This run uses the ASAP7 PDK with modified .lib files. The gates' delay, capacitance and power values were changed, so the results differ from those of the original ASAP7. The other PDK files (.lef, .gds, wire RC) are unchanged.

File: src/rtl/if_fetch_unit_if.sv
// rtl/if_fetch_unit_if.sv - fetch-stage bus: i_mem port, redirect input, IF/ID output register
interface if_fetch_unit_if;
    logic [31:0] imem_pc;
    logic [31:0] imem_inst;
    logic        redirect_valid;
    logic [31:0] redirect_pc;
    logic        id_ready;
    logic        id_valid;
    logic [31:0] id_pc;
    logic [31:0] id_inst;
    logic [31:0] id_pc_plus4;
    logic        id_fault;
    logic [31:0] fetch_count;

    modport master (
        output imem_pc,
        input  imem_inst,
        input  redirect_valid,
        input  redirect_pc,
        input  id_ready,
        output id_valid,
        output id_pc,
        output id_inst,
        output id_pc_plus4,
        output id_fault,
        output fetch_count
    );

    modport slave (
        input  imem_pc,
        output imem_inst,
        output redirect_valid,
        output redirect_pc,
        output id_ready,
        input  id_valid,
        input  id_pc,
        input  id_inst,
        input  id_pc_plus4,
        input  id_fault,
        input  fetch_count
    );
endinterface

File: src/rtl/if_fetch_unit.sv
// rtl/if_fetch_unit.sv - instruction fetch: PC, i_mem address, IF/ID register, redirect flush, sticky fault
module if_fetch_unit #(
    parameter logic [31:0] RESET_PC   = 32'h0000_0000,
    parameter int          IMEM_DEPTH = 100,
    parameter logic [31:0] NOP_INST   = 32'h0000_0013
) (
    input  logic             clk,
    input  logic             rst,
    if_fetch_unit_if.master  bus
);

    localparam logic [31:0] DEPTH_W = 32'(IMEM_DEPTH);

    typedef enum logic {ST_RUN, ST_FAULT} state_t;

    state_t      r_state;
    logic [31:0] r_pc;
    logic        r_id_valid;
    logic [31:0] r_id_pc;
    logic [31:0] r_id_inst;
    logic        r_id_fault;
    logic [31:0] r_fetch_count;

    state_t      w_state_nxt;
    logic [31:0] w_pc_nxt;
    logic        w_id_valid_nxt;
    logic [31:0] w_id_pc_nxt;
    logic [31:0] w_id_inst_nxt;
    logic        w_id_fault_nxt;
    logic [31:0] w_fetch_count_nxt;
    logic        w_out_free;
    logic        w_bad;

    assign w_out_free = !r_id_valid || bus.id_ready;
    assign w_bad      = (r_pc[1:0] != 2'b00) || ({2'b00, r_pc[31:2]} >= DEPTH_W);

    always_ff @(posedge clk or posedge rst) begin
        if (rst) begin
            r_state       <= ST_RUN;
            r_pc          <= RESET_PC;
            r_id_valid    <= 1'b0;
            r_id_pc       <= 32'h0;
            r_id_inst     <= NOP_INST;
            r_id_fault    <= 1'b0;
            r_fetch_count <= 32'h0;
        end else begin
            r_state       <= w_state_nxt;
            r_pc          <= w_pc_nxt;
            r_id_valid    <= w_id_valid_nxt;
            r_id_pc       <= w_id_pc_nxt;
            r_id_inst     <= w_id_inst_nxt;
            r_id_fault    <= w_id_fault_nxt;
            r_fetch_count <= w_fetch_count_nxt;
        end
    end

    always_comb begin
        w_state_nxt       = r_state;
        w_pc_nxt          = r_pc;
        w_id_valid_nxt    = r_id_valid;
        w_id_pc_nxt       = r_id_pc;
        w_id_inst_nxt     = r_id_inst;
        w_id_fault_nxt    = r_id_fault;
        w_fetch_count_nxt = r_fetch_count;

        // A redirect flushes the held entry, so its handshake is never counted.
        if (r_id_valid && bus.id_ready && !r_id_fault && !bus.redirect_valid)
            w_fetch_count_nxt = r_fetch_count + 32'd1;

        case (r_state)
            ST_RUN: begin
                if (bus.redirect_valid) begin
                    w_pc_nxt       = bus.redirect_pc;
                    w_id_valid_nxt = 1'b0;
                end else if (w_out_free && !w_bad) begin
                    w_id_pc_nxt    = r_pc;
                    w_id_inst_nxt  = bus.imem_inst;
                    w_id_fault_nxt = 1'b0;
                    w_id_valid_nxt = 1'b1;
                    w_pc_nxt       = r_pc + 32'd4;
                end else if (w_out_free) begin
                    w_id_pc_nxt    = r_pc;
                    w_id_inst_nxt  = NOP_INST;
                    w_id_fault_nxt = 1'b1;
                    w_id_valid_nxt = 1'b1;
                    w_state_nxt    = ST_FAULT;
                end
            end
            ST_FAULT: begin
                // Parked on the faulting PC until a redirect supplies a new target.
                if (bus.redirect_valid) begin
                    w_pc_nxt       = bus.redirect_pc;
                    w_id_valid_nxt = 1'b0;
                    w_state_nxt    = ST_RUN;
                end else if (r_id_valid && bus.id_ready) begin
                    w_id_valid_nxt = 1'b0;
                end
            end
            default: begin
                w_state_nxt = ST_RUN;
            end
        endcase
    end

    assign bus.imem_pc     = r_pc;
    assign bus.id_valid    = r_id_valid;
    assign bus.id_pc       = r_id_pc;
    assign bus.id_inst     = r_id_inst;
    assign bus.id_pc_plus4 = r_id_pc + 32'd4;
    assign bus.id_fault    = r_id_fault;
    assign bus.fetch_count = r_fetch_count;

endmodule

File: src/flat_wrapper.sv
// flat-port wrapper written by rule: the top's interface ports become plain ports
module if_fetch_unit_flat 
#(
    parameter logic [31:0] RESET_PC   = 32'h0000_0000,
    parameter int          IMEM_DEPTH = 100,
    parameter logic [31:0] NOP_INST   = 32'h0000_0013
)
  (clk, rst, bus_imem_pc, bus_imem_inst, bus_redirect_valid, bus_redirect_pc, bus_id_ready, bus_id_valid, bus_id_pc, bus_id_inst, bus_id_pc_plus4, bus_id_fault, bus_fetch_count);
  if_fetch_unit_if bus_i ();
  input  logic clk;
  input  logic rst;
  output wire logic [$bits(bus_i.imem_pc)-1:0] bus_imem_pc;
  input wire logic [$bits(bus_i.imem_inst)-1:0] bus_imem_inst;
  input wire logic [$bits(bus_i.redirect_valid)-1:0] bus_redirect_valid;
  input wire logic [$bits(bus_i.redirect_pc)-1:0] bus_redirect_pc;
  input wire logic [$bits(bus_i.id_ready)-1:0] bus_id_ready;
  output wire logic [$bits(bus_i.id_valid)-1:0] bus_id_valid;
  output wire logic [$bits(bus_i.id_pc)-1:0] bus_id_pc;
  output wire logic [$bits(bus_i.id_inst)-1:0] bus_id_inst;
  output wire logic [$bits(bus_i.id_pc_plus4)-1:0] bus_id_pc_plus4;
  output wire logic [$bits(bus_i.id_fault)-1:0] bus_id_fault;
  output wire logic [$bits(bus_i.fetch_count)-1:0] bus_fetch_count;
  assign bus_imem_pc = bus_i.imem_pc;
  assign bus_i.imem_inst = bus_imem_inst;
  assign bus_i.redirect_valid = bus_redirect_valid;
  assign bus_i.redirect_pc = bus_redirect_pc;
  assign bus_i.id_ready = bus_id_ready;
  assign bus_id_valid = bus_i.id_valid;
  assign bus_id_pc = bus_i.id_pc;
  assign bus_id_inst = bus_i.id_inst;
  assign bus_id_pc_plus4 = bus_i.id_pc_plus4;
  assign bus_id_fault = bus_i.id_fault;
  assign bus_fetch_count = bus_i.fetch_count;
  if_fetch_unit #(.RESET_PC(RESET_PC), .IMEM_DEPTH(IMEM_DEPTH), .NOP_INST(NOP_INST)) u_core (.clk(clk), .rst(rst), .bus(bus_i));
endmodule
File: config.mk
export PLATFORM = asap7
export DESIGN_NAME = if_fetch_unit_flat
export DESIGN_NICKNAME = d
export VERILOG_FILES = /design/src/rtl/if_fetch_unit_if.sv /design/src/rtl/if_fetch_unit.sv /design/src/flat_wrapper.sv
export SDC_FILE = /design/constraint.sdc
export NUM_CORES = 1
export LEC_CHECK = 0
export ABC_AREA = 1
export BUFFER_PORTS_ARGS = -buffer_cell BUFx2_ASAP7_75t_R
export CAP_MARGIN = 20
export CELL_PAD_IN_SITES_DETAIL_PLACEMENT = 1
export CELL_PAD_IN_SITES_GLOBAL_PLACEMENT = 1
export CORE_MARGIN = 1
export CORE_UTILIZATION = 46
export CORNER = TC
export DETAILED_ROUTE_END_ITERATION = 7
export PLACE_DENSITY_LB_ADDON = 0.1
export REMOVE_ABC_BUFFERS = 1
export SYNTH_ARGS = -nofsm -noshare
export SYNTH_HDL_FRONTEND = slang
export SYNTH_SLANG_ARGS = --single-unit
export TC_NLDM_LIB_FILES = /design/modified/asap7sc7p5t_AO_RVT_TT_nldm_211120.lib /design/modified/asap7sc7p5t_INVBUF_RVT_TT_nldm_220122.lib /design/modified/asap7sc7p5t_OA_RVT_TT_nldm_211120.lib /design/modified/asap7sc7p5t_SIMPLE_RVT_TT_nldm_211120.lib /design/modified/asap7sc7p5t_SEQ_RVT_TT_nldm_220123.lib
File: constraint.sdc
# times in ps, capacitances in fF
create_clock -name clk -period 1353 [get_ports clk]
set_input_delay 67.65 -clock clk [delete_from_list [all_inputs] [get_ports clk]]
set_output_delay 67.65 -clock clk [all_outputs]
set_load 1 [all_outputs]
File: asap7_excerpts/config.mk
# From asap7/config.mk (excerpt)
# A value set with ?= is a default, which the design's own settings replace.
export DONT_USE_CELLS          = *x1p*_ASAP7* *xp*_ASAP7*
export DONT_USE_CELLS          += SDF* ICG*
export PLACE_DENSITY ?= 0.60
export MIN_ROUTING_LAYER       ?= M2
export MIN_CLK_ROUTING_LAYER   ?= M4
export MAX_ROUTING_LAYER       ?= M7
File: asap7_excerpts/tech.lef
# From asap7/lef/asap7_tech_1x_201209.lef (excerpt)
LAYER M2
  TYPE ROUTING ;
  DIRECTION HORIZONTAL ;
  WIDTH 0.018 ;
  PITCH 0.045 0.036 ;
END M2
LAYER M3
  TYPE ROUTING ;
  DIRECTION VERTICAL ;
  PITCH 0.036 ;
  WIDTH 0.018 ;
END M3
LAYER M4
  TYPE ROUTING ;
  DIRECTION HORIZONTAL ;
  PITCH 0.048 ;
  WIDTH 0.024 ;
END M4
LAYER M5
  TYPE ROUTING ;
  DIRECTION VERTICAL ;
  PITCH 0.048 ;
  WIDTH 0.024 ;
END M5
LAYER M6
  TYPE ROUTING ;
  DIRECTION HORIZONTAL ;
  PITCH 0.064 ;
  WIDTH 0.032 ;
END M6
LAYER M7
  TYPE ROUTING ;
  DIRECTION VERTICAL ;
  PITCH 0.064 ;
  WIDTH 0.032 ;
  TYPE ROUTING ;
  DIRECTION VERTICAL ;
END M7
# From asap7/lef/asap7sc7p5t_28_R_1x_220121a.lef (excerpt)
SITE asap7sc7p5t
  CLASS CORE ;
  SIZE 0.054 BY 0.270 ;
END asap7sc7p5t
File: asap7_excerpts/setRC.tcl
# From asap7/setRC.tcl (excerpt)
# Resistance in kohm and capacitance in fF, per um of wire. Final timing uses extracted values instead.
set_layer_rc -layer M2 -resistance 4.62311E-02 -capacitance 1.84542E-01
set_layer_rc -layer M3 -resistance 3.63251E-02 -capacitance 1.53955E-01
set_layer_rc -layer M4 -resistance 2.03083E-02 -capacitance 1.89434E-01
set_layer_rc -layer M5 -resistance 1.93005E-02 -capacitance 1.71593E-01
set_layer_rc -layer M6 -resistance 1.18619E-02 -capacitance 1.76146E-01
set_layer_rc -layer M7 -resistance 1.25311E-02 -capacitance 1.47030E-01
set_wire_rc -signal -resistance 3.23151E-02 -capacitance 1.73323E-01
set_wire_rc -clock -resistance 5.13971E-02 -capacitance 1.44549E-01
File: asap7_excerpts/modified/cells.lib
/* modified .lib: these are not the original PDK's values */
/* Excerpt of the modified library that the flow read. It holds, for a selection of cell families,
   the type with the most total area after synthesis of run 1. It also covers part of the worst
   setup path after layout of run 1. Some of that path's arcs have their delay table, with only the
   index points near the path's slews and loads. Where several tables fit an arc's edges, the
   slowest sets its delay; tables that set no delay on this path are left out. The other tables are
   samples, cut to their first index points. All files have the units and conditions of the first.
   Everything else is left out. */
/* /design/modified/asap7sc7p5t_AO_RVT_TT_nldm_211120.lib (modified) */
library (asap7sc7p5t_AO_RVT_TT_nldm_211120) {
  delay_model : table_lookup;
  capacitive_load_unit (1,ff);
  leakage_power_unit : "1pW";
  time_unit : "1ps";
  voltage_unit : "1V";
  input_threshold_pct_fall : 50;
  input_threshold_pct_rise : 50;
  nom_voltage : 0.7;
  output_threshold_pct_fall : 50;
  output_threshold_pct_rise : 50;
  slew_lower_threshold_pct_fall : 10;
  slew_lower_threshold_pct_rise : 10;
  slew_upper_threshold_pct_fall : 90;
  slew_upper_threshold_pct_rise : 90;
  lu_table_template (delay_template_7x7_x1) {
    variable_1 : input_net_transition;
    variable_2 : total_output_net_capacitance;
  }
  cell (AO21x1_ASAP7_75t_R) {
    area : 0.08748;
    leakage_power () {
      value : 128.613;
    }
    pin (Y) {
      direction : output;
      function : "(A1 * A2) + (B)";
    }
    pin (A1) {
      direction : input;
      capacitance : 0.756194;
      rise_capacitance : 0.756194;
      fall_capacitance : 0.744571;
    }
    pin (A2) {
      direction : input;
      capacitance : 0.775227;
      rise_capacitance : 0.775227;
      fall_capacitance : 0.77467;
    }
    pin (B) {
      direction : input;
      capacitance : 0.776202;
      rise_capacitance : 0.767734;
      fall_capacitance : 0.776202;
    }
  }
  cell (AO22x1_ASAP7_75t_R) {
    area : 0.13122;
    pin (Y) {
      direction : output;
      function : "(A1 * A2) + (B1 * B2)";
      timing () {
        related_pin : "B1";
        timing_sense : positive_unate;
        timing_type : combinational;
        when : "(!A1 * A2 * B2)";
        cell_rise (delay_template_7x7_x1) {
          index_1 ("80, 160");
          index_2 ("0.72, 1.44");
          values ( \
            "35.3484, 39.4014", \
            "43.4867, 47.7979" \
          );
        }
      }
    }
    pin (A1) {
      direction : input;
      capacitance : 0.507669;
      rise_capacitance : 0.507669;
      fall_capacitance : 0.506921;
    }
    pin (A2) {
      direction : input;
      capacitance : 0.555663;
      rise_capacitance : 0.549792;
      fall_capacitance : 0.555663;
    }
    pin (B1) {
      direction : input;
      capacitance : 0.539828;
      rise_capacitance : 0.539828;
      fall_capacitance : 0.532561;
    }
    pin (B2) {
      direction : input;
      capacitance : 0.575881;
      rise_capacitance : 0.575881;
      fall_capacitance : 0.575605;
    }
  }
}
/* /design/modified/asap7sc7p5t_INVBUF_RVT_TT_nldm_220122.lib (modified) */
library (asap7sc7p5t_INVBUF_RVT_TT_nldm_211120) {
  lu_table_template (delay_template_7x7_x1) {
    variable_1 : input_net_transition;
    variable_2 : total_output_net_capacitance;
  }
  power_lut_template (power_template_7x7_x1) {
    variable_1 : input_transition_time;
    variable_2 : total_output_net_capacitance;
  }
  cell (BUFx2_ASAP7_75t_R) {
    area : 0.0729;
    leakage_power () {
      value : 201.91;
    }
    pin (Y) {
      direction : output;
      function : "A";
    }
    pin (A) {
      direction : input;
      capacitance : 0.641135;
      rise_capacitance : 0.641135;
      fall_capacitance : 0.641076;
    }
  }
  cell (BUFx3_ASAP7_75t_R) {
    area : 0.08748;
    pin (Y) {
      direction : output;
      function : "A";
      timing () {
        related_pin : "A";
        timing_sense : positive_unate;
        timing_type : combinational;
        cell_rise (delay_template_7x7_x1) {
          index_1 ("160, 320");
          index_2 ("23.04, 46.08, 92.16");
          values ( \
            "99.4799, 141.366, 225.323", \
            "117.088, 158.728, 242.334" \
          );
        }
      }
    }
    pin (A) {
      direction : input;
      capacitance : 0.755508;
      rise_capacitance : 0.755508;
      fall_capacitance : 0.755479;
    }
  }
  cell (INVx1_ASAP7_75t_R) {
    area : 0.04374;
    leakage_power () {
      value : 53.2052;
    }
    pin (Y) {
      direction : output;
      function : "!A";
      internal_power () {
        related_pin : "A";
        rise_power (power_template_7x7_x1) {
          index_1 ("5, 10");
          index_2 ("0.72, 1.44");
          values ( \
            "0.0923978, 0.0948153", \
            "0.0883401, 0.0906209" \
          );
        }
      }
    }
    pin (A) {
      direction : input;
      capacitance : 0.750113;
      rise_capacitance : 0.750113;
      fall_capacitance : 0.749773;
    }
  }
  cell (INVx2_ASAP7_75t_R) {
    area : 0.05832;
    pin (Y) {
      direction : output;
      function : "!A";
      timing () {
        related_pin : "A";
        timing_sense : negative_unate;
        timing_type : combinational;
        cell_rise (delay_template_7x7_x1) {
          index_1 ("20, 40");
          index_2 ("11.52, 23.04, 46.08");
          values ( \
            "40.4623, 69.0146, 126.368", \
            "49.8963, 78.3459, 135.551" \
          );
        }
      }
    }
    pin (A) {
      direction : input;
      capacitance : 1.4433;
      rise_capacitance : 1.4433;
      fall_capacitance : 1.44185;
    }
  }
}
/* /design/modified/asap7sc7p5t_OA_RVT_TT_nldm_211120.lib (modified) */
library (asap7sc7p5t_OA_RVT_TT_nldm_211120) {
  lu_table_template (delay_template_7x7_x1) {
    variable_1 : input_net_transition;
    variable_2 : total_output_net_capacitance;
  }
  cell (OA21x2_ASAP7_75t_R) {
    area : 0.10206;
    leakage_power () {
      value : 245.394;
    }
    pin (Y) {
      direction : output;
      function : "(A1 * B) + (A2 * B)";
      timing () {
        related_pin : "A1";
        timing_sense : positive_unate;
        timing_type : combinational;
        cell_rise (delay_template_7x7_x1) {
          index_1 ("5, 10, 20");
          index_2 ("1.44, 2.88");
          values ( \
            "33.4455, 39.2932", \
            "35.857, 41.7008", \
            "41.106, 46.861" \
          );
        }
      }
    }
    pin (A1) {
      direction : input;
      capacitance : 0.765464;
      rise_capacitance : 0.75506;
      fall_capacitance : 0.765464;
    }
    pin (A2) {
      direction : input;
      capacitance : 0.80715;
      rise_capacitance : 0.805815;
      fall_capacitance : 0.80715;
    }
    pin (B) {
      direction : input;
      capacitance : 0.790263;
      rise_capacitance : 0.790263;
      fall_capacitance : 0.779853;
    }
  }
}
/* /design/modified/asap7sc7p5t_SIMPLE_RVT_TT_nldm_211120.lib (modified) */
library (asap7sc7p5t_SIMPLE_RVT_TT_nldm_211120) {
  lu_table_template (delay_template_7x7_x1) {
    variable_1 : input_net_transition;
    variable_2 : total_output_net_capacitance;
  }
  power_lut_template (power_template_7x7_x1) {
    variable_1 : input_transition_time;
    variable_2 : total_output_net_capacitance;
  }
  cell (AND2x4_ASAP7_75t_R) {
    area : 0.1458;
    pin (Y) {
      direction : output;
      function : "(A * B)";
      timing () {
        related_pin : "A";
        timing_sense : positive_unate;
        timing_type : combinational;
        cell_rise (delay_template_7x7_x1) {
          index_1 ("80, 160, 320");
          index_2 ("5.76, 11.52");
          values ( \
            "42.4994, 50.2486", \
            "51.0853, 58.9493", \
            "61.581, 69.8068" \
          );
        }
      }
    }
    pin (A) {
      direction : input;
      capacitance : 1.00236;
      rise_capacitance : 1.00236;
      fall_capacitance : 0.980137;
    }
    pin (B) {
      direction : input;
      capacitance : 0.966689;
      rise_capacitance : 0.965741;
      fall_capacitance : 0.966689;
    }
  }
  cell (AND3x1_ASAP7_75t_R) {
    area : 0.08748;
    leakage_power () {
      value : 82.6232;
    }
    pin (Y) {
      direction : output;
      function : "(A * B * C)";
    }
    pin (A) {
      direction : input;
      capacitance : 0.57796;
      rise_capacitance : 0.57732;
      fall_capacitance : 0.57796;
    }
    pin (B) {
      direction : input;
      capacitance : 0.541955;
      rise_capacitance : 0.541955;
      fall_capacitance : 0.530279;
    }
    pin (C) {
      direction : input;
      capacitance : 0.541244;
      rise_capacitance : 0.541244;
      fall_capacitance : 0.528491;
    }
  }
  cell (NAND2x1_ASAP7_75t_R) {
    area : 0.08748;
    leakage_power () {
      value : 93.9726;
    }
    pin (Y) {
      direction : output;
      function : "(!A) + (!B)";
      timing () {
        related_pin : "A";
        timing_sense : negative_unate;
        timing_type : combinational;
        cell_rise (delay_template_7x7_x1) {
          index_1 ("5, 10, 20");
          index_2 ("0.72, 1.44");
          values ( \
            "12.3487, 15.8761", \
            "14.3901, 18.0333", \
            "18.7433, 22.3179" \
          );
        }
      }
    }
    pin (A) {
      direction : input;
      capacitance : 1.00008;
      rise_capacitance : 1.00008;
      fall_capacitance : 0.963511;
    }
    pin (B) {
      direction : input;
      capacitance : 1.00023;
      rise_capacitance : 0.998731;
      fall_capacitance : 1.00023;
    }
  }
  cell (NOR2x1_ASAP7_75t_R) {
    area : 0.08748;
    leakage_power () {
      value : 72.2153;
    }
    pin (Y) {
      direction : output;
      function : "(!A * !B)";
    }
    pin (A) {
      direction : input;
      capacitance : 0.981333;
      rise_capacitance : 0.944468;
      fall_capacitance : 0.981333;
    }
    pin (B) {
      direction : input;
      capacitance : 0.996836;
      rise_capacitance : 0.996836;
      fall_capacitance : 0.994416;
    }
  }
  cell (NOR2x2_ASAP7_75t_R) {
    area : 0.1458;
    pin (Y) {
      direction : output;
      function : "(!A * !B)";
      timing () {
        related_pin : "B";
        timing_sense : negative_unate;
        timing_type : combinational;
        cell_rise (delay_template_7x7_x1) {
          index_1 ("10, 20, 40, 80");
          index_2 ("5.76, 11.52, 23.04, 46.08");
          values ( \
            "28.3474, 45.4948, 79.8661, 148.126", \
            "33.1173, 50.3992, 84.5523, 152.745", \
            "42.4825, 60.249, 94.5147, 163.029", \
            "55.7366, 79.1032, 115.509, 183.806" \
          );
        }
      }
    }
    pin (A) {
      direction : input;
      capacitance : 1.89217;
      rise_capacitance : 1.82539;
      fall_capacitance : 1.89217;
    }
    pin (B) {
      direction : input;
      capacitance : 2.00981;
      rise_capacitance : 2.00981;
      fall_capacitance : 2.00265;
    }
  }
  cell (OR3x1_ASAP7_75t_R) {
    area : 0.08748;
    leakage_power () {
      value : 125.459;
    }
    pin (Y) {
      direction : output;
      function : "(A) + (B) + (C)";
    }
    pin (A) {
      direction : input;
      capacitance : 0.556018;
      rise_capacitance : 0.556018;
      fall_capacitance : 0.554047;
    }
    pin (B) {
      direction : input;
      capacitance : 0.519878;
      rise_capacitance : 0.509238;
      fall_capacitance : 0.519878;
    }
    pin (C) {
      direction : input;
      capacitance : 0.520147;
      rise_capacitance : 0.508515;
      fall_capacitance : 0.520147;
    }
  }
  cell (OR3x2_ASAP7_75t_R) {
    area : 0.10206;
    pin (Y) {
      direction : output;
      function : "(A) + (B) + (C)";
      timing () {
        related_pin : "B";
        timing_sense : positive_unate;
        timing_type : combinational;
        cell_fall (delay_template_7x7_x1) {
          index_1 ("80, 160, 320");
          index_2 ("1.44, 2.88, 5.76, 11.52");
          values ( \
            "53.3025, 57.8411, 65.0058, 76.8586", \
            "65.933, 70.8055, 78.2246, 90.3086", \
            "85.0731, 90.3002, 98.2593, 110.751" \
          );
        }
      }
    }
    pin (A) {
      direction : input;
      capacitance : 0.555972;
      rise_capacitance : 0.555972;
      fall_capacitance : 0.555274;
    }
    pin (B) {
      direction : input;
      capacitance : 0.518045;
      rise_capacitance : 0.507357;
      fall_capacitance : 0.518045;
    }
    pin (C) {
      direction : input;
      capacitance : 0.545642;
      rise_capacitance : 0.534761;
      fall_capacitance : 0.545642;
    }
  }
  cell (TIEHIx1_ASAP7_75t_R) {
    area : 0.04374;
    leakage_power () {
      value : 1.36786;
    }
    pin (H) {
      direction : output;
      function : "1";
    }
  }
  cell (XOR2x2_ASAP7_75t_R) {
    area : 0.16038;
    leakage_power () {
      value : 186.65;
    }
    pin (Y) {
      direction : output;
      function : "(A * !B) + (!A * B)";
      timing () {
        related_pin : "A";
        timing_sense : positive_unate;
        timing_type : combinational;
        when : "!B";
        cell_rise (delay_template_7x7_x1) {
          index_1 ("5, 10, 20");
          index_2 ("1.44, 2.88");
          values ( \
            "26.4289, 30.9112", \
            "27.813, 32.2921", \
            "30.3792, 34.8375" \
          );
        }
      }
      internal_power () {
        related_pin : "B";
        when : "!A";
        rise_power (power_template_7x7_x1) {
          index_1 ("5, 10, 20");
          index_2 ("1.44, 2.88, 5.76");
          values ( \
            "0.253516, 0.261444, 0.271579", \
            "0.249928, 0.258294, 0.26857", \
            "0.246359, 0.253809, 0.259776" \
          );
        }
      }
    }
    pin (A) {
      direction : input;
      capacitance : 0.95767;
      rise_capacitance : 0.872713;
      fall_capacitance : 0.95767;
    }
    pin (B) {
      direction : input;
      capacitance : 1.01091;
      rise_capacitance : 1.01091;
      fall_capacitance : 1.00291;
    }
  }
}
/* /design/modified/asap7sc7p5t_SEQ_RVT_TT_nldm_220123.lib (modified) */
library (asap7sc7p5t_SEQ_RVT_TT_nldm_220123) {
  lu_table_template (delay_template_7x7) {
    variable_1 : input_net_transition;
    variable_2 : total_output_net_capacitance;
  }
  power_lut_template (passive_power_template_7x1) {
    variable_1 : input_transition_time;
  }
  cell (DFFASRHQNx1_ASAP7_75t_R) {
    area : 0.37908;
    leakage_power () {
      value : 245.272;
    }
    pin (QN) {
      direction : output;
      function : "IQN";
      timing () {
        related_pin : "CLK";
        timing_sense : non_unate;
        timing_type : rising_edge;
        cell_rise (delay_template_7x7) {
          index_1 ("20, 40");
          index_2 ("1.44, 2.88, 5.76");
          values ( \
            "89.8897, 102.337, 122.928", \
            "98.012, 110.475, 131.072" \
          );
        }
      }
    }
    pin (CLK) {
      direction : input;
      capacitance : 0.444383;
      rise_capacitance : 0.444383;
      fall_capacitance : 0.442652;
      internal_power () {
        when : "(!D * !RESETN * !SETN * !QN)";
        rise_power (passive_power_template_7x1) {
          index_1 ("5, 10, 20");
          values ( \
            "0.320417, 0.31693, 0.311074" \
          );
        }
      }
    }
    pin (D) {
      direction : input;
      capacitance : 0.539212;
      rise_capacitance : 0.539212;
      fall_capacitance : 0.536405;
    }
    pin (RESETN) {
      direction : input;
      capacitance : 0.710198;
      rise_capacitance : 0.710198;
      fall_capacitance : 0.707831;
    }
    pin (SETN) {
      direction : input;
      capacitance : 1.03627;
      rise_capacitance : 1.03415;
      fall_capacitance : 1.03627;
    }
    ff (IQN,IQNN) {
      clear : "!SETN";
      clocked_on : "CLK";
      next_state : "!D";
      preset : "!RESETN";
    }
  }
}
The following results are with the modified .lib, not the original.
# Yosys cells after proc, flatten, opt, wreduce, memory -nomap -nowiden
# Index checks and enable logic that the tools add are counted.
[classes]
n_reduce_logical = 15
n_eq_ne = 4
n_shift = 0
n_bitwise = 2
add_sub_neg = 3
order_cmp = 1
muxes = 20
n_div = 0
mul = 0
[ops]
columns = ["operator", "count"]
rows = [
  ["$mux 32", 7],
  ["$add 32x3->32 const B", 2],
  ["$pmux 32 s2", 1],
  ["$add 32x1->32 const B", 1],
  ["$ge 30x7->1 const B", 1],
  ["$mux 1", 10],
  ["$logic_and 1x1->1", 4],
  ["$logic_not 1->1", 4],
  ["$ne 4x2->1 const B", 1],
  ["$pmux 1 s2", 2],
  ["$reduce_and 2->1", 2],
  ["$reduce_bool 2->1", 2],
  ["$ne 3x2->1 const B", 1],
  ["$ne 3x3->1 const B", 1],
  ["$reduce_and 3->1", 1],
  ["$logic_or 1x1->1", 2],
  ["$ne 2x2->1 const B", 1],
  ["$not 1->1", 2],
]
[word_totals]
ramBits = 0
word_cells = 52
out_inout_bits = 162
romBits = 0
n_memories = 0
reg_bits = 131
latchBits = 0

# Logic depth before layout (Yosys ltp)
# Gate-level depths: netlist of run 1.
[depth]
word_depth = 7
mapped_depth = 10

# Least setup slack after synthesis of run 1
# OpenSTA, ideal clock, no wires.
[synth_timing]
path_type = "register to output"
from = "register u_core.r_id_pc[2], in the netlist u_core.bus.id_pc[2]"
to = "output bus_id_pc_plus4[29]"
stages_incl_launch_ff = 8
path_slack_ps = 908.5
path_buffers = 2
arrival_time_ps = 376.9
t_required_ps = 1285.4
cell_sequence = "DFFASRHQNx1 OR4x1 OR3x1 BUFx3 OR3x1 BUFx3 OR4x1 XOR2x2"
[synth_via]
elab_chain_cells = 1
[synth_lines]
columns = ["element", "line_no", "text"]
rows = [
  ["from (decl)", "if_fetch_unit.sv:19", "logic [31:0] r_id_pc;"],
  ["from (signal assigned)", "if_fetch_unit.sv:50", "r_id_pc <= w_id_pc_nxt;"],
  ["$add 32x3->32", "if_fetch_unit.sv:109", "assign bus.id_pc_plus4 = r_id_pc + 32'd4;"],
  ["to (decl)", "flat_wrapper.sv:20", "output wire logic [$bits(bus_i.id_pc_plus4)-1:0] bus_id_pc_plus4;"],
]
# No other way between the ends.

# Worst setup path after layout of run 1
[layout_timing]
from = "register u_core.r_state"
to = "register u_core.r_id_inst[22], in the netlist u_core.bus.id_inst[22]"
[layout_via]
elab_chain_cells = 2
[layout_lines]
columns = ["element", "line_no", "text"]
rows = [
  ["from (decl)", "if_fetch_unit.sv:16", "state_t r_state;"],
  ["from (signal assigned)", "if_fetch_unit.sv:47", "r_state <= w_state_nxt;"],
  ["$not 1->1 (no source line)", "--", ""],
  ["$reduce_and 3->1 (no source line)", "--", ""],
  ["to (signal assigned)", "if_fetch_unit.sv:51", "r_id_inst <= w_id_inst_nxt;"],
  ["to (decl)", "if_fetch_unit.sv:20", "logic [31:0] r_id_inst;"],
]
# No other way between the ends.
# A chain may end at the register's enable or synchronous reset.

# Cells and area after synthesis of run 1, for the excerpt's cell types
[synth_cell_usage]
columns = ["cell_type", "count", "total_area_um2"]
rows = [
  ["DFFASRHQNx1", 131, 49.659],
  ["XOR2x2", 48, 7.698],
  ["INVx1", 160, 6.998],
  ["AO21x1", 76, 6.648],
  ["OR3x1", 66, 5.774],
  ["AND3x1", 60, 5.249],
  ["NAND2x1", 59, 5.161],
  ["NOR2x1", 48, 4.199],
  ["AO22x1", 21, 2.756],
  ["BUFx2", 25, 1.822],
  ["OA21x2", 14, 1.429],
  ["BUFx3", 7, 0.612],
  ["INVx2", 7, 0.408],
  ["NOR2x2", 2, 0.292],
  ["AND2x4", 1, 0.146],
  ["OR3x2", 1, 0.102],
  ["TIEHIx1", 1, 0.044],
  ["other types (20)", 134, 15.878],
  ["all cells", 861, 114.876],
]

# Cell delays on the worst setup path of the routed design of run 1
# Extracted parasitics: loads include the wires, and delays are computed at the effective capacitance, not at the whole load.
[layout_path_start]
path_type = "register to register"
launch_clk_at_ps = 127.5
[layout_arcs]
columns = ["cell_type", "pins", "edges", "input_wire_delay_ps", "input_slew_ps", "output_load_fF", "arc_delay_ps"]
rows = [
  ["DFFASRHQNx1", "CLK->QN", "rise->rise", 0.0, 21.4, 3.91, 110.1],
  ["INVx2", "A->Y", "rise->fall", 0.4, 71.9, 3.70, 30.5],
  ["NOR2x2", "B->Y", "fall->rise", 0.3, 36.6, 22.49, 89.3],
  ["BUFx3", "A->Y", "rise->rise", 1.4, 166.6, 36.77, 115.5],
  ["AND2x4", "A->Y", "rise->rise", 13.4, 174.2, 6.84, 52.8],
  ["INVx3", "A->Y", "rise->fall", 1.3, 29.1, 54.57, 67.6],
  ["OR3x2", "B->Y", "fall->fall", 5.0, 186.5, 5.12, 79.5],
  ["INVx2", "A->Y", "fall->rise", 0.8, 33.5, 23.43, 73.7],
  ["AO22x1", "B1->Y", "rise->rise", 6.3, 142.8, 0.98, 43.3],
]
[layout_capture]
arrival_time_ps = 818.8
t_required_ps = 1452.7
path_slack_ps = 633.9

The following results are with the modified .lib, not the original.
==> results of run 1 <==
[critical path, delay by kind of cell (launching register included)]
| family | cells | cell delay [ps] |
|---|---|---|
| AOI/OAI and AO/OA | 1 | 43 |
| buffers and inverters | 4 | 287 |
| DFF | 1 | 110 |
| and+or+nand+nor | 3 | 222 |
[registers in the layout (all words and copies together), names as in the netlist]
register,flops
u_core.bus.id_valid,1
u_core.bus.id_pc,32
u_core.bus.id_inst,32
u_core.bus.fetch_count,32
u_core.bus.id_fault,1
u_core.r_state,1
u_core.bus.imem_pc,32
[final cells by class]
| type | instances | area share |
|---|---|---|
| multi-input cells | 522 | 0.360 |
| flip-flops and latches | 131 | 0.329 |
| repair buffers | 330 | 0.160 |
| inverters | 169 | 0.0505 |
| tie cells | 131 | 0.0380 |
| clock buffers | 27 | 0.0375 |
| well taps | 116 | 0.0224 |
| clock inverters | 4 | 0.00184 |
[metal layers]
metal  GRT usage  part of all wire  vias up
M7             0                 0        -
M6             0                 0        0
M5        0.0311             0.032        0
M4        0.0274             0.094      146
M3         0.270              0.53      650
M2         0.266              0.35     5248
M1             -                 -     3550
[path summary, 6_finish.rpt]
| kind | cells after the start | start | endpoint | slack [ps] |
|---|---|---|---|---|
| worst max-delay path | 8 | u_core.r_state | u_core.bus.id_inst[22] | 634 |
| worst min-delay path | 4 | bus_redirect_pc[0] | u_core.bus.imem_pc[0] | 4 |
| worst max register to register | 8 | u_core.r_state | u_core.bus.id_inst[22] | 634 |
| worst min register to register | 1 | u_core.bus.imem_pc[7] | u_core.bus.imem_pc[7] | 97 |
| max in group asynchronous | 4 | rst | u_core.bus.fetch_count[29] | 1107 |
| min in group asynchronous | 3 | rst | u_core.bus.id_inst[19] | 8 |
[power by group]
group           total, W  internal, W  switching, W  leakage (nW)
logic          0.0000981    0.0000505     0.0000475          96.3
clock network   0.000156     0.000107     0.0000491          12.9
registers       0.000131     0.000117     0.0000131          19.0
total           0.000385     0.000275      0.000110           128
[placed cells by master (no fill, tap or decap), types with 3 or more instances in the layout]
master,count
AND2x2,23
AND3x1,60
AO21x1,76
AO22x1,21
AO22x2,10
AOI21x1,23
AOI22x1,3
BUFx10,20
BUFx16f,4
BUFx2,327
BUFx3,4
DFFASRHQNx1,131
INVx1,158
INVx2,10
INVx3,3
NAND2x1,59
NAND3x1,14
NOR2x1,48
OA21x2,14
OA22x2,3
OAI21x1,6
OR3x1,66
OR4x1,31
TIEHIx1,131
XOR2x2,48
[cell families after synthesis]
| family | count (synthesis) | share of synthesized area |
|---|---|---|
| AO/OA/AOI/OAI | 160 | 0.150 |
| XOR/XNOR | 48 | 0.0670 |
| buffers and inverters | 207 | 0.0943 |
| flip-flops | 131 | 0.432 |
| other | 1 | 0.000381 |
| AND/OR/NAND/NOR | 314 | 0.256 |
[metrics by stage]
| stage | instances | setup WS, ps | power (W) |
|---|---|---|---|
| 2_1_floorplan | 953 | 614 | 0.000191 |
| 3_3_place_gp | 1302 | 640 | 0.000225 |
| 3_5_place_dp | 1302 | 626 | 0.000226 |
| 4_1_cts | 1428 | 629 | 0.000386 |
| 5_1_grt | 1430 | 614 | 0.000397 |
| 6_report | 1430 | 634 | 0.000385 |
==> impl_results.md, run 1 <==
* Crit path largest cell delay at between 100 and 150 ps
* Die area at roughly 320 sq um
* Synthesis-stage register bit count at between 100 and 150
* Ys async rst share at 1.00
* Period utilization at 0.532
* Startpoint Class: flop
* M2 wire length at about 1.1 mm
* Worst VDD drop at 1.02 mV
* Postcts setup bufs at 0
* Multi-input logic area at between 50 and 60 sq um
* Initial core utilization at 0.465
* Gr ovfl total at 0
* Total CTS buffers at 17
* Most numerous cell in the Yosys netlist: INVx1
* GRT Overall Usage at 0.122
* Crit path max fanout at 62
* Post-route design area at between 150 and 200 sq um
* IO Count at 230
* P&R area growth vs syn at 31.2%
* Max_cap viols at 0
* DR iter-0 viols at between 100 and 150
* Gp weighted congestion at 0.573
* TritonCTS clock tree: done
* Cell Area, Synth at about 110 sq um
* DR DRC count at 0
* RSZ-0062 raised after global routing: false
* Post-detail-place hpwl at between 2 and 2.5 mm
* Power density over the cells at between 2000 and 3000 nW/um^2
* DIE HEIGHT at 17.8 microns
* Largest area contributor in the netlist: DFFASRHQNx1
* WP data arrival at 819 ps
* Pin count of the biggest net entering global routing at 86
* Die Wd at 17.8 microns
* Most frequent cells after synthesis: 160 x INVx1, 131 x DFFASRHQNx1, 76 x AO21x1
* Drt via density at between 6 and 7
* Synth Flop Type: DFFASRHQNx1
* Worst-path clk slew at between 20 and 25 ps
* Register Area at between 40 and 50 sq um
* Diode count at 0
* Area post-placement at 138 sq um
* M3 wire len at 1.69 mm
* Max_slew headroom at 0.144
* Final setup TNS at 0 ps
* Data required time at the worst endpoint at 1453 ps
* Worst-Skew Late Latency at around 130 ps
* Critical path class: flop to flop
* Core area at about 250 sq um
* Clock Sinks at 131
* Cells after synthesis at 861
* Fin crit period at 719 ps
* Status: completed
* Slew Limit Fails at 0
* Hold/Removal Path Class: primary input to flop
* Post-CTS sizing at 0
* Synth Warn # at 1
* Cts hold-fix bufs at 95
* Post-Synthesis Mean Instance Area at around 0.13 sq um
* Routed WL per cell at between 2 and 2.5 microns
* Cells along the critical path: INVx2, NOR2x2, BUFx3, AND2x4, INVx3, OR3x2, INVx2, AO22x1
* Setup-failing EPs final at 0
* Cell types occupying the most area after synthesis: DFFASRHQNx1 43%, XOR2x2 6.7%, INVx1 6.1%
* Crit path capture type: flop
* IO buf count at roughly 230
* Layout fillers at between 1500 and 2000
* CTS HTree Levels at 4
* M4 WL at between 300 and 400 microns
* First-pass iteration count of the detailed router at 4
* Post-route ant nets at 0
* Vias in the first global route at between 9000 and 10000
* Post-Route WL at roughly 3.2 mm
* CTS root buffer: BUFx4
* Highest-delay cell along the critical path: BUFx3
* Fraction of layout cells with a size suffix above 1 at 0.365
* Clock Skew at about 8.4 ps
* Longest Clk Path Bufs at 2
* Top cell type's share of synthesized area at 0.432
* Nets at approximately 1400
* Worst-Margin Slew at 274 ps
* Final hold slack at 3.56 ps
* Synth cell types at 37
* First-pass GRT wire length at a little under 5 mm
* Sequential-to-total area share from yosys stat at 0.432
* Most common cell on crit path: INVx2
* Hold Fails Final Rpt at 0
* Rows at a little under 60
* Achievable Freq at between 1000 and 1500 MHz
* DR vias at 9594
* Fin util at 0.611
* P_leak at 128 nW
No activity file was read; power rests on OpenSTA's default activity.
==> run 2, diff against run 1 <==
Settings changed: CORE_UTILIZATION 46 to 43.
Clock period 1353 ps to 680 ps, I/O delays scaled along.
The following results are with the modified .lib, not the original.
==> run 2 against run 1 <==
Effect of this change:
- final cell count grew 9.1%
- via count grew 6.8%
- register-to-register slack lost 500 ps
- critical endpoint is now bus_id_pc_plus4[29]
- largest power group unchanged
==> impl_results.md, run 2 (same netlist as run 1, synthesis figures left out) <==
* Status: completed
* Gr ovfl total at 0
* P_leak at between 100 and 150 nW
* Clock Sinks at ~130
* Final setup TNS at 0 ps
* Register Area at ~50 sq um
* Diode count at 0
* Postcts setup bufs at 0
* Post-route design area at ~160 sq um
* WP data arrival at approximately 560 ps
* Startpoint Class: flop
* Worst-path clk slew at around 23 ps
* CTS root buffer: BUFx4
* GRT Overall Usage at 0.125
* Final setup margin at between 80 and 90 ps
* Rows at 60
* RSZ-0062 raised after global routing: false
* Period utilization at 0.868
* Post-Route WL at about 3.5 mm
* Worst-Margin Slew at between 200 and 250 ps
* Hold/Removal Path Class: primary input to flop
* Most common cell after layout, fill and taps aside: BUFx2
* Data required time at the worst endpoint at approximately 650 ps
* Nets at roughly 1500
* Longest Clk Path Bufs at 2
* Crit path capture type: output pin
* Worst VDD drop at ~2.0 mV
* First-pass iteration count of the detailed router at 3
* Vias in the first global route at roughly 9900
* P&R area growth vs syn at 38.8%
* IO buf count at approximately 230
* Core area at around 260 sq um
* Clock Skew at roughly 9.5 ps
* Most frequent cells in the layout: 447 x BUFx2, 158 x INVx1, 131 x DFFASRHQNx1, 131 x TIEHIx1, 76 x AO21x1
* Multi-input logic area at between 50 and 60 sq um
* Routed WL per cell at 2.26 microns
* Setup-failing EPs final at 0
* Die Wd at ~18 microns
* First-pass GRT wire length at between 5 and 6 mm
* Fin crit period at slightly below 600 ps
* Pin count of the biggest net entering global routing at slightly above 80
* Die area at around 340 sq um
* CTS HTree Levels at 4
* Cts hold-fix bufs at between 200 and 250
* Hold Fails Final Rpt at 0
* Critical path class: flop to output pin
* Fraction of layout cells with a size suffix above 1 at 0.421
* Worst-Skew Late Latency at roughly 130 ps
* DIE HEIGHT at 18.3 microns
* Total Power at between 0.0007 and 0.0008 W
* Slew Limit Fails at 0
* Total CTS buffers at 17
* Power density over the cells at 4660 nW/um^2
* Max_slew headroom at 0.293
* Max_cap viols at 0
* DR vias at about 10000
* Post-route ant nets at 0
* DR DRC count at 0
* DR iter-0 viols at ~180
* Slack of the worst reg-to-reg path at between 100 and 150 ps
* Post-detail-place hpwl at between 2 and 2.5 mm
* IO Count at between 200 and 250
* Crit path max fanout at 9
* Dpl ws at ~170 ps
* Layout fillers at 2157
* Gp weighted congestion at 0.542
* TritonCTS clock tree: done
* Drt via density at ~6.6
* Initial core utilization at 0.435
* Achievable Freq at ~1700 MHz
* Area post-placement at ~140 sq um
run 2: cell types whose count changed in the layout (fill, tap and decap cells not counted), sizes merged:
cell / previous run / this run
BUF: 357 / 479
INV: 173 / 177
run 2: layer usage:
layer / routed length, microns / up-vias / GRT usage
M2: 1270 / 5655 / 0.270
M7: 0 / - / 0
M1: - / 3802 / -
M6: 0 / 0 / 0
M5: 109 / 0 / 0.0279
M3: 1880 / 640 / 0.281
M4: 269 / 145 / 0.0275
run 2: cell type report:
| type | count | area share |
|---|---|---|
| Clock buffer | 23 | 0.0283 |
| Clock inverter | 8 | 0.00366 |
| Multi-Input combinational cell | 522 | 0.341 |
| Tie cell | 131 | 0.0359 |
| Tap cell | 120 | 0.0219 |
| Inverter | 169 | 0.0477 |
| Sequential cell | 131 | 0.311 |
| Timing Repair Buffer | 456 | 0.210 |
run 2: through the flow:
step                hold WS, ps  instances  utilization
detailed placement         61.1       1311        0.524
global route              0.412       1560        0.604
floorplan                  37.2        953            -
CTS                       0.671       1560        0.604
global placement           60.7       1311        0.524
finish                     5.59       1560        0.604
run 2: path summary, 6_finish.rpt:
path / start / end / depth (start not counted)
worst max-delay path: u_core.bus.id_pc[2] / bus_id_pc_plus4[29] / 6
min in group asynchronous: rst / u_core.bus.id_inst[0] / 6
worst min register to register: u_core.bus.imem_pc[7] / u_core.bus.imem_pc[7] / 1
worst min-delay path: bus_redirect_pc[10] / u_core.bus.imem_pc[10] / 6
max in group asynchronous: rst / u_core.bus.imem_pc[2] / 7
worst max register to register: u_core.r_state / u_core.bus.id_inst[30] / 8
run 2: power by group:
group | internal, W | leakage, nW | switching [W]
Sequential | 0.000233 | 19.0 | 0.0000260
Combinational | 0.000110 | 113 | 0.0000987
Clock | 0.000173 | 10.6 | 0.000101
Total | 0.000517 | 143 | 0.000226
run 2: critical path, stage by stage (launching register included):
cell and delay (ps):
DFFASRHQNx1 114, OR4x1 61, OR3x1 64, OR3x1 69
OR4x1 49, XOR2x2 41, BUFx2 26
==> run 3, diff against run 2 <==
Settings changed: CTS_BUF_LIST set to BUFx8_ASAP7_75t_R.
The following results are with the modified .lib, not the original.
==> run 3 against run 2 <==
Effect of this change:
- global-route usage is 1.3 points lower
- flip-flop and latch count unchanged
- count of clock-buffer cells in the layout down 4
- worst hold slack lost 3.5 ps
- fmax grew 5.6%
- highest routed layer unchanged
==> impl_results.md, run 3 (same netlist as run 1, synthesis figures left out) <==
* Worst-Skew Late Latency at a little under 100 ps
* IO Count at 230
* Gp weighted congestion at around 0.54
* Worst VDD drop at 1.84 mV
* CTS HTree Levels at 4
* Max_slew headroom at 0.265
* Data required time at the worst endpoint at 646 ps
* RSZ-0062 raised after global routing: false
* Clock Skew at around 8.4 ps
* Most frequent cells in the layout: 331 x BUFx2, 159 x INVx1, 131 x DFFASRHQNx1, 131 x TIEHIx1, 76 x AO21x1
* CTS root buffer: BUFx8
* Post-route ant nets at 0
* Post-detail-place hpwl at roughly 2.3 mm
* Cells along the critical path: OR4x1, OR3x1, OR3x1, OR4x1, XOR2x2, BUFx2
* Hold/Removal Path Class: primary input to flop
* P&R area growth vs syn at 30.6%
* Achievable Freq at approximately 1800 MHz
* M4 WL at between 200 and 300 microns
* M2 wire length at around 1.2 mm
* DR DRC count at 0
* Worst-path clk slew at 23 ps
* Rows at 60
* DR iter-0 viols at 176
* Total Power at between 0.0006 and 0.0007 W
* Period utilization at 0.822
* Drt via density at 6.60
* First-pass iteration count of the detailed router at 3
* Pin count of the biggest net entering global routing at 82
* Die Wd at ~18 microns
* Diode count at 0
* Int Power at between 0.0004 and 0.0005 W
* Post-CTS sizing at 0
* Status: completed
* Critical path class: flop to output pin
* Power density over the cells at 4490 nW/um^2
* Switch Pwr at 0.000217 W
* Crit path max fanout at 9
* Clock group share of total power at 0.322
* IO buf count at 229
* Die area at about 340 sq um
* Routed WL per cell at 2.20 microns
* GRT Overall Usage at 0.112
* Worst-Margin Slew at around 240 ps
* P_leak at ~120 nW
* DR vias at between 9000 and 10000
* Post-Route WL at about 3.2 mm
* Max_cap viols at 0
* Core area at between 200 and 300 sq um
* Total CTS buffers at 17
* Crit path capture type: output pin
* DIE HEIGHT at about 18 microns
* Final setup TNS at 0 ps
* CP bufs+invs at 1
* Top Family by Delay on Critical Path: simple AND/OR/NAND/NOR gates
* Longest Clk Path Bufs at 2
* First-pass GRT wire length at 4.85 mm
* Nets at around 1400
* Highest-delay cell along the critical path: DFFASRHQNx1
* Vias in the first global route at between 9000 and 10000
* M3 wire len at 1.65 mm
* Fin crit period at around 560 ps
* Fraction of layout cells with a size suffix above 1 at 0.369
* Slew Limit Fails at 0
* WP data arrival at about 530 ps
* Most common cell after layout, fill and taps aside: BUFx2
* Gr ovfl total at 0
* Setup-failing EPs final at 0
* Crit path largest cell delay at roughly 110 ps
* Sequential Power Share at 0.386
* Clock Sinks at around 130
* TritonCTS clock tree: done
* Comb power frac at 0.293
* Initial core utilization at 0.435
* Startpoint Class: flop
* Hold Fails Final Rpt at 0
* Switch share at 0.323
==> run 3: metrics by stage <==
| step | instance area, sq um | cells | hold WS [ps] | util | setup slack [ps] |
|---|---|---|---|---|---|
| 2_1_floorplan | 117 | 953 | 37.2 | - | -38.9 |
| 3_3_place_gp | 138 | 1311 | 60.7 | 0.524 | 179 |
| 3_5_place_dp | 138 | 1311 | 61.1 | 0.524 | 172 |
| 4_1_cts | 149 | 1437 | 0.665 | 0.566 | 118 |
| 5_1_grt | 150 | 1444 | 0.0462 | 0.568 | 107 |
| 6_report | 150 | 1444 | 2.05 | 0.568 | 121 |
==> run 3: worst reg2reg max path, stage delays in order (launching register included) <==
cell	delay [ps]
DFFASRHQNx1	109
INVx2	31
NOR2x2	62
AND2x4	46
INVx3	44
OR3x2	68
INVx2	73
AO22x1	52
==> run 3: layout make-up <==
type | instances | area (sq um)
Sequential cell | 131 | 49.7
Multi-Input combinational cell | 522 | 54.3
Inverter | 169 | 7.61
Timing Repair Buffer | 340 | 25.0
Clock inverter | 12 | 0.860
Tie cell | 131 | 5.73
Clock buffer | 19 | 3.32
Fill cell | 2065 | 114
Tap cell | 120 | 3.50
==> run 3: per-layer routing <==
metal,part of all wire,track usage
M7,0,0
M6,0,0
M5,0.033,0.0258
M4,0.080,0.0276
M3,0.52,0.242
M2,0.37,0.252
==> run 3: worst paths after layout <==
check | startpoint | to | slack, ps | cells past startpoint
setup / recovery | u_core.bus.id_pc[2] | bus_id_pc_plus4[29] | 121 | 6
hold / removal | bus_redirect_pc[7] | u_core.bus.imem_pc[7] | 2 | 5
setup reg to reg | u_core.r_state | u_core.bus.id_inst[18] | 169 | 7
hold reg to reg | u_core.bus.imem_pc[7] | u_core.bus.imem_pc[7] | 92 | 1
max in group asynchronous | rst | u_core.bus.imem_pc[19] | 476 | 5
min in group asynchronous | rst | u_core.bus.id_inst[11] | 18 | 4
==> run 3: power groups by stage <==
stage               clock (W)  combinational, W  sequential (W)
floorplan                   0          0.000117        0.000264
global placement            0          0.000185        0.000266
detailed placement          0          0.000185        0.000266
CTS                  0.000218          0.000197        0.000260
global route         0.000225          0.000206        0.000261
finish               0.000217          0.000197        0.000260
==> run 3: repair_timing <==
item	4_1_cts	5_1_grt
hold buffers	95	7
endpoints found under the hold margin	112	7
setup endpoints to repair	0	0
setup buffers	0	0
